[config.mk]
export PLATFORM = ihp-sg13g2
export DESIGN_NAME = input_debouncer
export DESIGN_NICKNAME = d
export VERILOG_FILES = /design/src/rtl/input_debouncer_pkg.sv /design/src/rtl/input_debouncer_channel.sv /design/src/rtl/input_debouncer.sv
export SDC_FILE = /design/constraint.sdc
export NUM_CORES = 1
export LEC_CHECK = 0
export BUFFER_PORTS_ARGS = -buffer_cell sg13g2_buf_2
export CELL_PAD_IN_SITES_DETAIL_PLACEMENT = 1
export CELL_PAD_IN_SITES_GLOBAL_PLACEMENT = 2
export CORE_AREA = 20 20 83 86
export CTS_CLUSTER_DIAMETER = 100
export DETAILED_ROUTE_END_ITERATION = 16
export DIE_AREA = 0 0 103 106
export PLACE_DENSITY = 0.73
export RECOVER_POWER = 25
export SETUP_SLACK_MARGIN = 0.15
export SYNTH_ARGS = -nofsm -noshare
export SYNTH_HDL_FRONTEND = slang
export SYNTH_HIERARCHICAL = 1
export SYNTH_SLANG_ARGS = --single-unit
export TNS_END_PERCENT = 100
[constraint.sdc]
create_clock -name i_clk -period 2.32 [get_ports i_clk]
set_input_delay 0.464 -clock i_clk [delete_from_list [all_inputs] [get_ports i_clk]]
set_output_delay 0.464 -clock i_clk [all_outputs]
set_load 0.02 [all_outputs]
[src/rtl/input_debouncer_pkg.sv]
// Shared types and width helper for the multi-channel input debouncer.
// Imported by the channel sub-module and by the top.
package input_debouncer_pkg;

    typedef enum logic {
        CH_IDLE    = 1'b0,
        CH_PENDING = 1'b1
    } ch_state_e;

    // Bits needed to hold 0..n-1, never less than one.
    function automatic int clog2_min1(input int n);
        int w;
        w = 1;
        for (int i = 1; i < 31; i++) begin
            if ((1 << i) < n) w = i + 1;
        end
        return w;
    endfunction

endpackage

[src/rtl/input_debouncer_channel.sv]
// One debounce lane: two-flop synchronizer, stability counter and
// registered output level.
module debounce_channel
    import input_debouncer_pkg::*;
#(
    parameter int   STABLE_TICKS = 16,
    parameter logic RESET_LEVEL  = 1'b0
) (
    input  logic i_clk,
    input  logic i_rst,
    input  logic i_tick,
    input  logic i_raw,
    output logic o_out,
    output logic o_busy
);

    localparam int               CNT_W    = clog2_min1(STABLE_TICKS);
    localparam logic [CNT_W-1:0] CNT_LAST = CNT_W'(STABLE_TICKS - 1);

    logic             r_s1;
    logic             r_s2;
    logic             r_out;
    logic [CNT_W-1:0] r_cnt;

    ch_state_e        w_state;
    logic             w_out_nxt;
    logic [CNT_W-1:0] w_cnt_nxt;

    always_ff @(posedge i_clk or posedge i_rst) begin
        if (i_rst) begin
            r_s1  <= RESET_LEVEL;
            r_s2  <= RESET_LEVEL;
            r_out <= RESET_LEVEL;
            r_cnt <= '0;
        end else begin
            r_s1  <= i_raw;
            r_s2  <= r_s1;
            r_out <= w_out_nxt;
            r_cnt <= w_cnt_nxt;
        end
    end

    assign w_state = (r_s2 != r_out) ? CH_PENDING : CH_IDLE;

    // A return to the current level on any cycle restarts the count.
    always_comb begin
        w_out_nxt = r_out;
        w_cnt_nxt = r_cnt;
        unique case (w_state)
            CH_IDLE: begin
                w_cnt_nxt = '0;
            end
            CH_PENDING: begin
                if (i_tick) begin
                    if (r_cnt == CNT_LAST) begin
                        w_out_nxt = r_s2;
                        w_cnt_nxt = '0;
                    end else begin
                        w_cnt_nxt = r_cnt + CNT_W'(1);
                    end
                end
            end
        endcase
    end

    assign o_out  = r_out;
    assign o_busy = (w_state == CH_PENDING) || (r_cnt != '0);

endmodule

[src/rtl/input_debouncer.sv]
// Multi-channel synchronizer/debouncer: shared sample prescaler feeding
// WIDTH independent debounce lanes.
module input_debouncer
    import input_debouncer_pkg::*;
#(
    parameter int   WIDTH        = 1,
    parameter int   PRESCALE     = 1000,
    parameter int   STABLE_TICKS = 16,
    parameter logic RESET_LEVEL  = 1'b0
) (
    input  logic             i_clk,
    input  logic             i_rst,
    input  logic [WIDTH-1:0] iv_input,
    output logic [WIDTH-1:0] ov_output,
    output logic [WIDTH-1:0] ov_busy
);

    localparam int              PS_W    = clog2_min1(PRESCALE);
    localparam logic [PS_W-1:0] PS_LAST = PS_W'(PRESCALE - 1);

    logic [PS_W-1:0] r_ps;
    logic            w_tick;

    // With PRESCALE=1 the counter sits at zero and every cycle ticks.
    assign w_tick = (r_ps == PS_LAST);

    always_ff @(posedge i_clk or posedge i_rst) begin
        if (i_rst) begin
            r_ps <= '0;
        end else begin
            r_ps <= w_tick ? '0 : r_ps + PS_W'(1);
        end
    end

    for (genvar g = 0; g < WIDTH; g++) begin : g_ch
        debounce_channel #(
            .STABLE_TICKS (STABLE_TICKS),
            .RESET_LEVEL  (RESET_LEVEL)
        ) u_ch (
            .i_clk  (i_clk),
            .i_rst  (i_rst),
            .i_tick (w_tick),
            .i_raw  (iv_input[g]),
            .o_out  (ov_output[g]),
            .o_busy (ov_busy[g])
        );
    end

endmodule
## Word-level counts from Yosys, hierarchy flattened

Cells that the tools add are included.

| cells by class | value |
|---|---|
| add/subtract/negate cells | 2 |
| equal/unequal tests | 4 |
| mux-type cells | 5 |
| bitwise logic cells | 1 |
| reductions and logical operators | 3 |

Operators by type and width:

| kind | number |
|---|---|
| adder 10 x 1 -> 10 bit (second input constant) | 1 |
| == test 10 bit (second input constant) | 1 |
| 2-to-1 mux 10 bit | 1 |
| 2-to-1 mux 4 bit | 2 |
| one-hot mux 4 bit (2 select lines) | 1 |
| adder 4 x 1 -> 4 bit (second input constant) | 1 |
| == test 4 bit (second input constant) | 1 |
| nonzero test 4 bit | 1 |
| AND reduction 3 bit | 1 |
| != test 2 bit (second input constant) | 1 |
| logical OR 1 bit | 1 |
| 2-to-1 mux 1 bit | 1 |
| != test 1 bit | 1 |
| NOT 1 bit | 1 |

| word-level totals | value |
|---|---|
| flip-flop bits (word level) | 17 |
| input port bits | 3 |
| output and inout bits | 2 |
| logic and storage cells | 20 |

## Depth between registers and ports, before layout

Gate-level depths: netlist (run 1).

| depth | value |
|---|---|
| word-level depth | 4 |
| mapped depth | 6 |
| depth with buffers taken out | 5 |

## Hierarchy

Netlist (run 1), hierarchy kept.

By module, submodules not included:

| module | instances | cells each | area an instance (µm²) | seq. area each (µm²) |
|---|---|---|---|---|
| input_debouncer | 1 | 59 | 961.6 | 489.9 |
| debounce_channel | 1 | 25 | 529.8 | 342.9 |

## Worst setup path before layout (run 1)

No wires, ideal clock.

| timing path | value |
|---|---|
| path type | flip-flop to flip-flop |
| from | reg r_ps[5] |
| to | reg g_ch[0].u_ch.r_out |
| library setup time | 122 ps |
| arrival | 1,093 ps |
| data required time | 2,198 ps |
| setup slack | 1,105 ps |
| cell stages (with the launch flop) | 7 |
| buffers on the path | 1 |
| period minus slack after synthesis | 1,215 ps |
| path through | dfrbpq_1 nand4_1 buf_4 nor4_2 nand4_1 nor2_2 mux2_1 |

| on the way | value |
|---|---|
| cells in the longest elaborated chain, start to end | 2 |

Ends and longest elaborated chain:

| element | RTL line | text |
|---|---|---|
| from (decl) | input_debouncer.sv:21 | `logic [PS_W-1:0] r_ps;` |
| from (signal assigned) | input_debouncer.sv:31 | `r_ps <= w_tick ? '0 : r_ps + PS_W'(1);` |
| == test 10 bit | input_debouncer.sv:25 | `assign w_tick = (r_ps == PS_LAST);` |
| net w_tick | input_debouncer.sv:22 | `logic w_tick;` |
| AND reduction 3 bit (no line) | - |  |
| to (signal assigned) | input_debouncer_channel.sv:38 | `r_out <= w_out_nxt;` |
| to (decl) | input_debouncer_channel.sv:22 | `logic r_out;` |

The timed path passes the listed nets, and every way through them passes these cells.
A chain may end at the register's enable or synchronous reset.

## Final worst setup path (run 1)

Ends and elaborated chain as after synthesis.

==> impl_metrics.ini, run 1 <==
[clock_network]
numCtsBuffers = 5
clk_pin_slew_ns = 0.06
clk_latency_ns = 0.19
cts_hold_buf = 0
htreeDepth = 2
root_buffer = buf_2
cts-resized-gates = 0
cts.sinks = 17
cts_tree = built
postCtsSetupBuffers = 0
cts_buffer_depth = 2

[yosys]
ys.flop_type = dfrbpq_1
ys_ff_latch = 17
avgSynthCellArea_um2 = 17.8
synth_simple_gate_area_share = 0.215
synth_compound_area_frac = 0.0730
synth_xor_area_frac = 0.0779
synth_comb_area_leader = simple AND/OR/NAND/NOR gates
syn_inst = 84
synth_area_um2 = 1490
synth_nets = 87
synth_warnings = 4
yosys-top-cells-area = dfrbpq_1 56%, o21ai_1 4.9%, xnor2_1 4.9%
yosysMostFrequentCell = dfrbpq_1
synthDistinctLibCells = 21
synth.mux.area_fraction = 0.0365
synthTopCellsByCount = 17 x dfrbpq_1, 8 x inv_1, 8 x o21ai_1, 7 x nor2_1, 6 x nand2_1
synth_area_leader_cell = dfrbpq_1
synth_top_area_share = 0.558
seq_area_frac_synth = 0.558

[timing]
layout_setup_ws_ns = 0.798
tightest_slew_ns = 0.401
setup-violations-final = 0
period_share = 0.656
skew_ns = 0.00828
fmax_ghz = 0.657
finalHoldViolCount = 0
rsz0062_at_grt = no
slew_violations = 0
drv_fanout = 0
relSlewSlack = 0.840
min_period_ns = 1.52
holdWs_ns = 0.202
setup_tns_ns = 0

[finish]
area_growth_pct = 6.08
nets = 98
num_antenna_cells = 0
drive_above_1_share = 0.115

[global_route]
grt_overflow_total = 0
grt_max_degree = 9
grt_pass1_vias = 626
antenna_found_initial = 0
grt_usage = 0.0303
grt_first_pass_wirelength_um = 3580

[die]
die_w_um = 103
well_tap_count = 0
initial_core_util = 0.395
die_h_um = 106
core_um2 = 3770
design.die.area_um2 = 10900
pin_count = 5
num_rows = 16

[route]
vias = 571
dr_wl_metal3_um = 993
metal2_length_um = 1150
drtIter0Drc = 8
wl_metal4_um = 0
ant_nets = 0
wl_um = 2150
dr.pass1.iters = 4
vias_per_cell = 5.95
route.detailed.wl_per_inst_um = 22.3
drc = 0

[critical_path]
critical_path.top_delay_family = simple AND/OR/NAND/NOR gates
rr_endpoint = g_ch[0].u_ch/o_out
cp_slowest_cell = nand4_1
path_common_cell = nand4_1
worstPathArrival_ns = 1.60
path_depth = 5
crit_path_max_fanout = 7
worstSetupPathType = register to register
start_kind = register
critical_path.max_stage_delay_ns = 0.38
ff2ff_path_depth = 5
end_kind = register
path_buf_inv = 0
path_cells = nand4_1 -> nor4_2 -> nand4_1 -> nor2_2 -> mux2_1
rrSetupSlack_ns = 0.80
critPathRequiredTime_ns = 2.40
reg2reg_from = r_ps[5]

[power_and_ir_drop]
p_sw_frac = 0.143
power_frac_clock = 0.223
power_frac_comb = 0.015
pwr-share-seq = 0.762
power_density_nw_per_um2 = 322
p_switching_mw = 0.0727
internal_power_mw = 0.436
peakVddDrop_mv = 1.04
p_leak_nw = 132

[placed_design]
gp_congestion = 0.453
port_buffers = 4
pre_cts_ws_ns = 0.799
dp_hpwl_um = 1550

[hold_path]
hold_end = g_ch[0].u_ch/r_s2
min_from = g_ch[0].u_ch/r_s1
hold_depth = 0
hold_path_class = register to register

[run_status]
status = complete, no violations

[run]
cap_violations = 0
layout by cell type (no fill, tap or decap), drive strengths merged:
cell type and count:
nor3 4, o21ai 8, and3 1, xor2 3, mux2 3, nor2b 3, and2 1, inv 11
nor2 8, dfrbpq 17, nor4 3, nand2 6, nand4 3, a21oi 4, xnor2 5, buf 10
nand2b 1, nand3 3, or2 2
flip-flops by register name (all words and copies together), names as in the netlist:
name	flops
g_ch.u_ch/o_out	1
g_ch.u_ch/r_cnt	4
g_ch.u_ch/r_s1	1
g_ch.u_ch/r_s2	1
r_ps	10
stage by stage:
stage / utilization / total power [mW] / area [um2] / cells
global placement: 0.403 / 0.402 / 1520 / 88
CTS: 0.419 / 0.513 / 1580 / 96
finish: 0.419 / 0.509 / 1580 / 96
global route: 0.419 / 0.524 / 1580 / 96
floorplan: - / 0.398 / 1490 / 84
detailed placement: 0.403 / 0.402 / 1520 / 88
cell families (layout without fill, tap and decap cells):
logic type	after synthesis	after routing
xor+xnor	8	8
flops	17	17
buf+inv	9	21
mux	3	3
simple gates	35	35
compound gates	12	12
area by class of cell:
cell class,count,area [um2]
Fill cell,269,2190
Sequential cell,17,833
Multi-Input combinational cell,58,601
Clock buffer,5,45.4
Timing Repair Buffer,5,43.5
Inverter,8,43.5
Clock inverter,3,16.3
how the worst max path moves through the flow:
| stage | start | end | slack [ns] |
|---|---|---|---|
| 2_1_floorplan | r_ps[5] | g_ch[0].u_ch/o_out | 1.11 |
| 5_1_grt | r_ps[0] | g_ch[0].u_ch/o_out | 0.68 |
| 6_report | r_ps[5] | g_ch[0].u_ch/o_out | 0.80 |
| 3_5_place_dp | r_ps[5] | g_ch[0].u_ch/o_out | 0.80 |
| 4_1_cts | r_ps[5] | g_ch[0].u_ch/o_out | 0.80 |
| 3_3_place_gp | r_ps[5] | g_ch[0].u_ch/o_out | 0.84 |
per-layer routing:
metal | track usage | vias to the layer above | part of all wire
Metal5 | 0 | - | 0
Metal3 | 0.0523 | 0 | 0.46
Metal4 | 0 | 0 | 0
Metal2 | 0.0717 | 255 | 0.54
Metal1 | - | 316 | -
power by group through the flow:
stage	Combinational [mW]	Clock [mW]	Sequential (mW)
finish	0.00767	0.113	0.388
global route	0.00851	0.128	0.387
global placement	0.00779	0	0.394
detailed placement	0.00789	0	0.394
CTS	0.00792	0.117	0.388
floorplan	0.00432	0	0.394
Power figures use the tool's default switching activity.
==> inputs of run 2 (changes only) <==
Clock period 2.32 ns to 1.41 ns, I/O delays scaled along.
==> run 2 against run 1 <==
Combinational power is 64% higher. Largest power group unchanged. Utilization is 0.96 points higher. Global-route usage is 0.18 points higher. Sequential power is 64% higher. Design area is 2.3% higher. Clock skew is 0.0018 ns lower. Setup slack worse by 0.57 ns. Count of clock-buffer cells in the layout stayed put. Via count is 8.8% higher. Routed wire length is 7.0% higher. Hold slack worse by 0.027 ns. Sequential share of layout area is 1.2 points lower.
==> impl_metrics.ini, run 2 (same netlist as run 1, synthesis figures left out) <==
[placed_design]
pre_cts_ws_ns = 0.225
post_dp_cell_area_um2 = 1530
port_buffers = 4
dp_hpwl_um = 1590
gp_congestion = 0.453

[die]
well_tap_count = 0
design.die.area_um2 = 10900
num_rows = 16
die_h_um = 106
pin_count = 5
die_w_um = 103
core_um2 = 3770
initial_core_util = 0.395

[timing]
setup-violations-final = 0
layout_setup_ws_ns = 0.229
rsz0062_at_grt = no
setup_tns_ns = 0
slew_violations = 0
fmax_ghz = 0.847
drv_fanout = 0
finalHoldViolCount = 0
holdWs_ns = 0.175
relSlewSlack = 0.898
skew_ns = 0.00652
period_share = 0.838
tightest_slew_ns = 0.256
min_period_ns = 1.18

[global_route]
top_usage_layer = Metal2
grt_pass1_vias = 648
use_metal2 = 0.0828
grt_util_metal3 = 0.0507
metal4_usage = 0
grt_overflow_total = 0
grt_usage = 0.0322
grt_max_degree = 9
antenna_found_initial = 0
grt_first_pass_wirelength_um = 3720

[finish]
regArea_um2 = 833
top_register = r_ps
final_common_cell = dfrbpq_1
area_growth_pct = 8.52
fill_cells = 262
reg_top3 = r_ps: 10 flops, g_ch.u_ch/r_cnt: 4 flops
largest_reg_flops = 10
mostFrequentLayoutCells = 17 x dfrbpq_1, 11 x inv_1, 9 x buf_2
drive_above_1_share = 0.109
final_util = 0.429
nets = 103
multiInputGateArea_um2 = 601
stdcell_area_um2 = 1620
num_antenna_cells = 0

[route]
vias_per_cell = 6.15
dr.pass1.iters = 2
wl_um = 2300
drtIter0Drc = 16
route.detailed.wl_per_inst_um = 22.7
drc = 0
ant_nets = 0
vias = 621

[run]
cap_violations = 0

[critical_path]
end_kind = register
reg2reg_from = r_ps[6]
crit_path_max_fanout = 7
worstPathArrival_ns = 1.26
worstSetupPathType = register to register
rr_endpoint = g_ch[0].u_ch/o_out
start_kind = register
ff2ff_path_depth = 5
critPathRequiredTime_ns = 1.49
rrSetupSlack_ns = 0.23

[hold_path]
hold_end = g_ch[0].u_ch/r_s1
min_from = iv_input
hold_depth = 1
hold_path_class = primary input to register

[power_and_ir_drop]
power_density_nw_per_um2 = 522
peakVddDrop_mv = 1.94
p_leak_nw = 131

[clock_network]
cts.sinks = 17
cts_buffer_depth = 2
cts_hold_buf = 0
root_buffer = buf_2
htreeDepth = 2
cts_tree = built
numCtsBuffers = 5
clk_pin_slew_ns = 0.06
clk_latency_ns = 0.19

[run_status]
status = complete, no violations
-- run 2: timing repair --
item	CTS	global route
endpoints found under the setup margin	0	4
gates resized for setup	0	1
endpoints found under the hold margin	0	0
setup buffers	0	3
-- run 2: stage by stage --
stage               power, mW  std cells
CTS                     0.853         98
finish                  0.844        101
global route            0.868        101
floorplan               0.655         84
detailed placement      0.662         90
global placement        0.661         90
-- run 2: critical path, stage by stage (launching register included) --
cell      delay [ns]
dfrbpq_1        0.25
nand3_1         0.19
nor4_2          0.18
nand4_1         0.20
nor2_2          0.08
mux2_1          0.16
-- run 2: how the worst max path moves through the flow --
| stage | start | endpoint | cells after the start |
|---|---|---|---|
| after floorplan | r_ps[5] | g_ch[0].u_ch/o_out | 6 |
| after global placement | r_ps[5] | g_ch[0].u_ch/o_out | 5 |
| after detailed placement | r_ps[5] | g_ch[0].u_ch/o_out | 5 |
| after CTS | r_ps[6] | g_ch[0].u_ch/r_cnt[2] | 6 |
| after global routing | r_ps[0] | g_ch[0].u_ch/o_out | 5 |
| final | r_ps[6] | g_ch[0].u_ch/o_out | 5 |
-- run 2: power breakdown --
part	switching, mW	total [mW]	internal (mW)
Combinational	0.00951	0.0126	0.00306
Sequential	0.000700	0.638	0.638
Clock	0.116	0.193	0.0769
Total	0.126	0.844	0.718
-- run 2: area by class of cell --
class / instances / share of cell area
Inverter: 8 / 0.0269
Clock buffer: 5 / 0.0280
Sequential cell: 17 / 0.515
Timing Repair Buffer: 10 / 0.0493
Multi-Input combinational cell: 58 / 0.371
Clock inverter: 3 / 0.0101
-- run 2: per-layer routing --
metal,routed length (um),vias to the layer above
Metal1,-,327
Metal2,1270,292
Metal3,1020,2
Metal4,4,0
Metal5,0,-
==> inputs of run 3 (changes only) <==
Settings changed: CORE_AREA 20 20 83 86 to default, CORE_MARGIN from default to 20, CORE_UTILIZATION from default to 36, DIE_AREA 0 0 103 106 to default.
Clock period 1.41 ns to 1 ns, I/O delays scaled along.
==> run 3 against run 2 <==
Clock skew up 0.00076 ns. Critical endpoint unchanged. Routed wire length up 8.5%. Highest routed layer unchanged. The flow now finishes with violations (negative setup slack). Critical path depth up 1. Count of clock-buffer cells in the layout unchanged. Sequential share of layout area down 4.3 points.
==> impl_metrics.ini, run 3 (same netlist as run 1, synthesis figures left out) <==
[placed_design]
dp_hpwl_um = 1910
port_buffers = 4
gp_congestion = 0.465

[timing]
rsz0062_at_grt = yes
period_share = 1.07
relSlewSlack = 0.923
skew_ns = 0.00728
finalHoldViolCount = 0
fmax_ghz = 0.938
setup-violations-final = 4
drv_fanout = 0
tightest_slew_ns = 0.194
min_period_ns = 1.07
layout_setup_ws_ns = -0.0657
slew_violations = 0

[clock_network]
cts.sinks = 17
numCtsBuffers = 5
cts_hold_buf = 0
root_buffer = buf_2
htreeDepth = 2
cts_tree = built
clk_pin_slew_ns = 0.06
clk_latency_ns = 0.19
cts_buffer_depth = 2

[die]
die_h_um = 104
initial_core_util = 0.386
core_um2 = 3860
die_w_um = 104
well_tap_count = 0
pin_count = 5
num_rows = 16
design.die.area_um2 = 10900

[critical_path]
path_cells = nand4_1 -> nor4_2 -> nand4_1 -> buf_2 -> nor2_2 -> mux2_1
crit_end = g_ch[0].u_ch/o_out
start_kind = register
critical_path.max_stage_delay_ns = 0.19
cp-startpoint = r_ps[2]
worstPathArrival_ns = 1.14
rr_endpoint = g_ch[0].u_ch/o_out
reg2reg_from = r_ps[2]
end_kind = register
rrSetupSlack_ns = -0.07
crit_path_max_fanout = 2
path_common_cell = nand4_1
critPathRequiredTime_ns = 1.08
worstSetupPathType = register to register
ff2ff_path_depth = 6
cp_slowest_cell = dfrbpq_1

[global_route]
grt_max_degree = 9
grt_overflow_total = 0
grt_usage = 0.0373
antenna_found_initial = 0
grt_pass1_vias = 686
grt_first_pass_wirelength_um = 4250

[finish]
num_antenna_cells = 0
final_common_cell = buf_1
drive_above_1_share = 0.186
area_growth_pct = 19.5
mostFrequentLayoutCells = 18 x buf_1, 13 x buf_2, 13 x dfrbpq_1
final_util = 0.461
top_register = r_ps
reg_top3 = r_ps: 10 flops, g_ch.u_ch/r_cnt: 4 flops
nets = 120
largest_reg_flops = 10
fill_cells = 284

[run_status]
status = finished with violations
violations = negative setup slack

[route]
drc = 0
dr.pass1.iters = 4
route.detailed.wl_per_inst_um = 21.1
vias = 632
wl_um = 2490
drtIter0Drc = 19
vias_per_cell = 5.36
ant_nets = 0

[hold_path]
hold_path_class = primary input to register

[power_and_ir_drop]
p_total_mw = 1.18
p_leak_nw = 123
peakVddDrop_mv = 7.34
power_density_nw_per_um2 = 664

[run]
cap_violations = 0
## run 3: cell count changes in the layout (fill, tap and decap cells not counted), sizes merged
cell | previous run | this run
buf | 15 | 32
## run 3: area by class of cell
cell class / count / area, um2 / share of cell area
Inverter: 8 / 43.5 / 0.0244
Clock buffer: 5 / 45.4 / 0.0255
Multi-Input combinational cell: 58 / 610 / 0.342
Timing Repair Buffer: 27 / 227 / 0.127
Sequential cell: 17 / 840 / 0.471
Clock inverter: 3 / 16.3 / 0.00916
## run 3: per-layer routing
| metal | wire length, um | track usage |
|---|---|---|
| Metal2 | 1450 | 0.0991 |
| Metal5 | 0 | 0 |
| Metal4 | 32 | 0 |
| Metal3 | 1000 | 0.0559 |
## run 3: critical path, delay by kind of cell, from the launching register on
family	cells	cell delay, ns
DFF	1	0.19
buffers and inverters	1	0.11
muxes	1	0.16
and+or+nand+nor	4	0.49
## run 3: report_power, final
group	total, mW	internal, mW	switching [mW]
logic	0.0184	0.00535	0.0130
clock network	0.261	0.108	0.153
registers	0.903	0.902	0.000887
total	1.18	1.02	0.167
## run 3: through the flow
stage	setup WS, ns	cell area, um2	hold WS [ns]	TNS, ns	std cells
floorplan	-0.141	1500	0.184	-0.216	84
global placement	-0.0286	1650	0.184	-0.0286	104
detailed placement	-0.0720	1650	0.188	-0.110	104
CTS	-0.0823	1780	0.0808	-0.166	118
global route	-0.153	1780	0.0639	-0.636	118
finish	-0.0657	1780	0.0935	-0.0954	118
## run 3: how the worst min path moves through the flow
stage | depth (start not counted) | end | from | slack, ns
after CTS | 1 | g_ch[0].u_ch/r_s1 | iv_input | 0.08
after global placement | 0 | g_ch[0].u_ch/r_s2 | g_ch[0].u_ch/r_s1 | 0.18
after floorplan | 0 | g_ch[0].u_ch/r_s2 | g_ch[0].u_ch/r_s1 | 0.18
after global routing | 1 | g_ch[0].u_ch/r_s1 | iv_input | 0.06
final | 1 | g_ch[0].u_ch/r_s1 | iv_input | 0.09
after detailed placement | 0 | g_ch[0].u_ch/r_s2 | g_ch[0].u_ch/r_s1 | 0.19
## run 3: repair_timing
action / 4_1_cts / 5_1_grt
pin swaps: 4 / 1
setup buffers: 6 / 0
cloned: 0 / 0
endpoints found under the setup margin: 13 / 13
gates resized for setup: 6 / 1
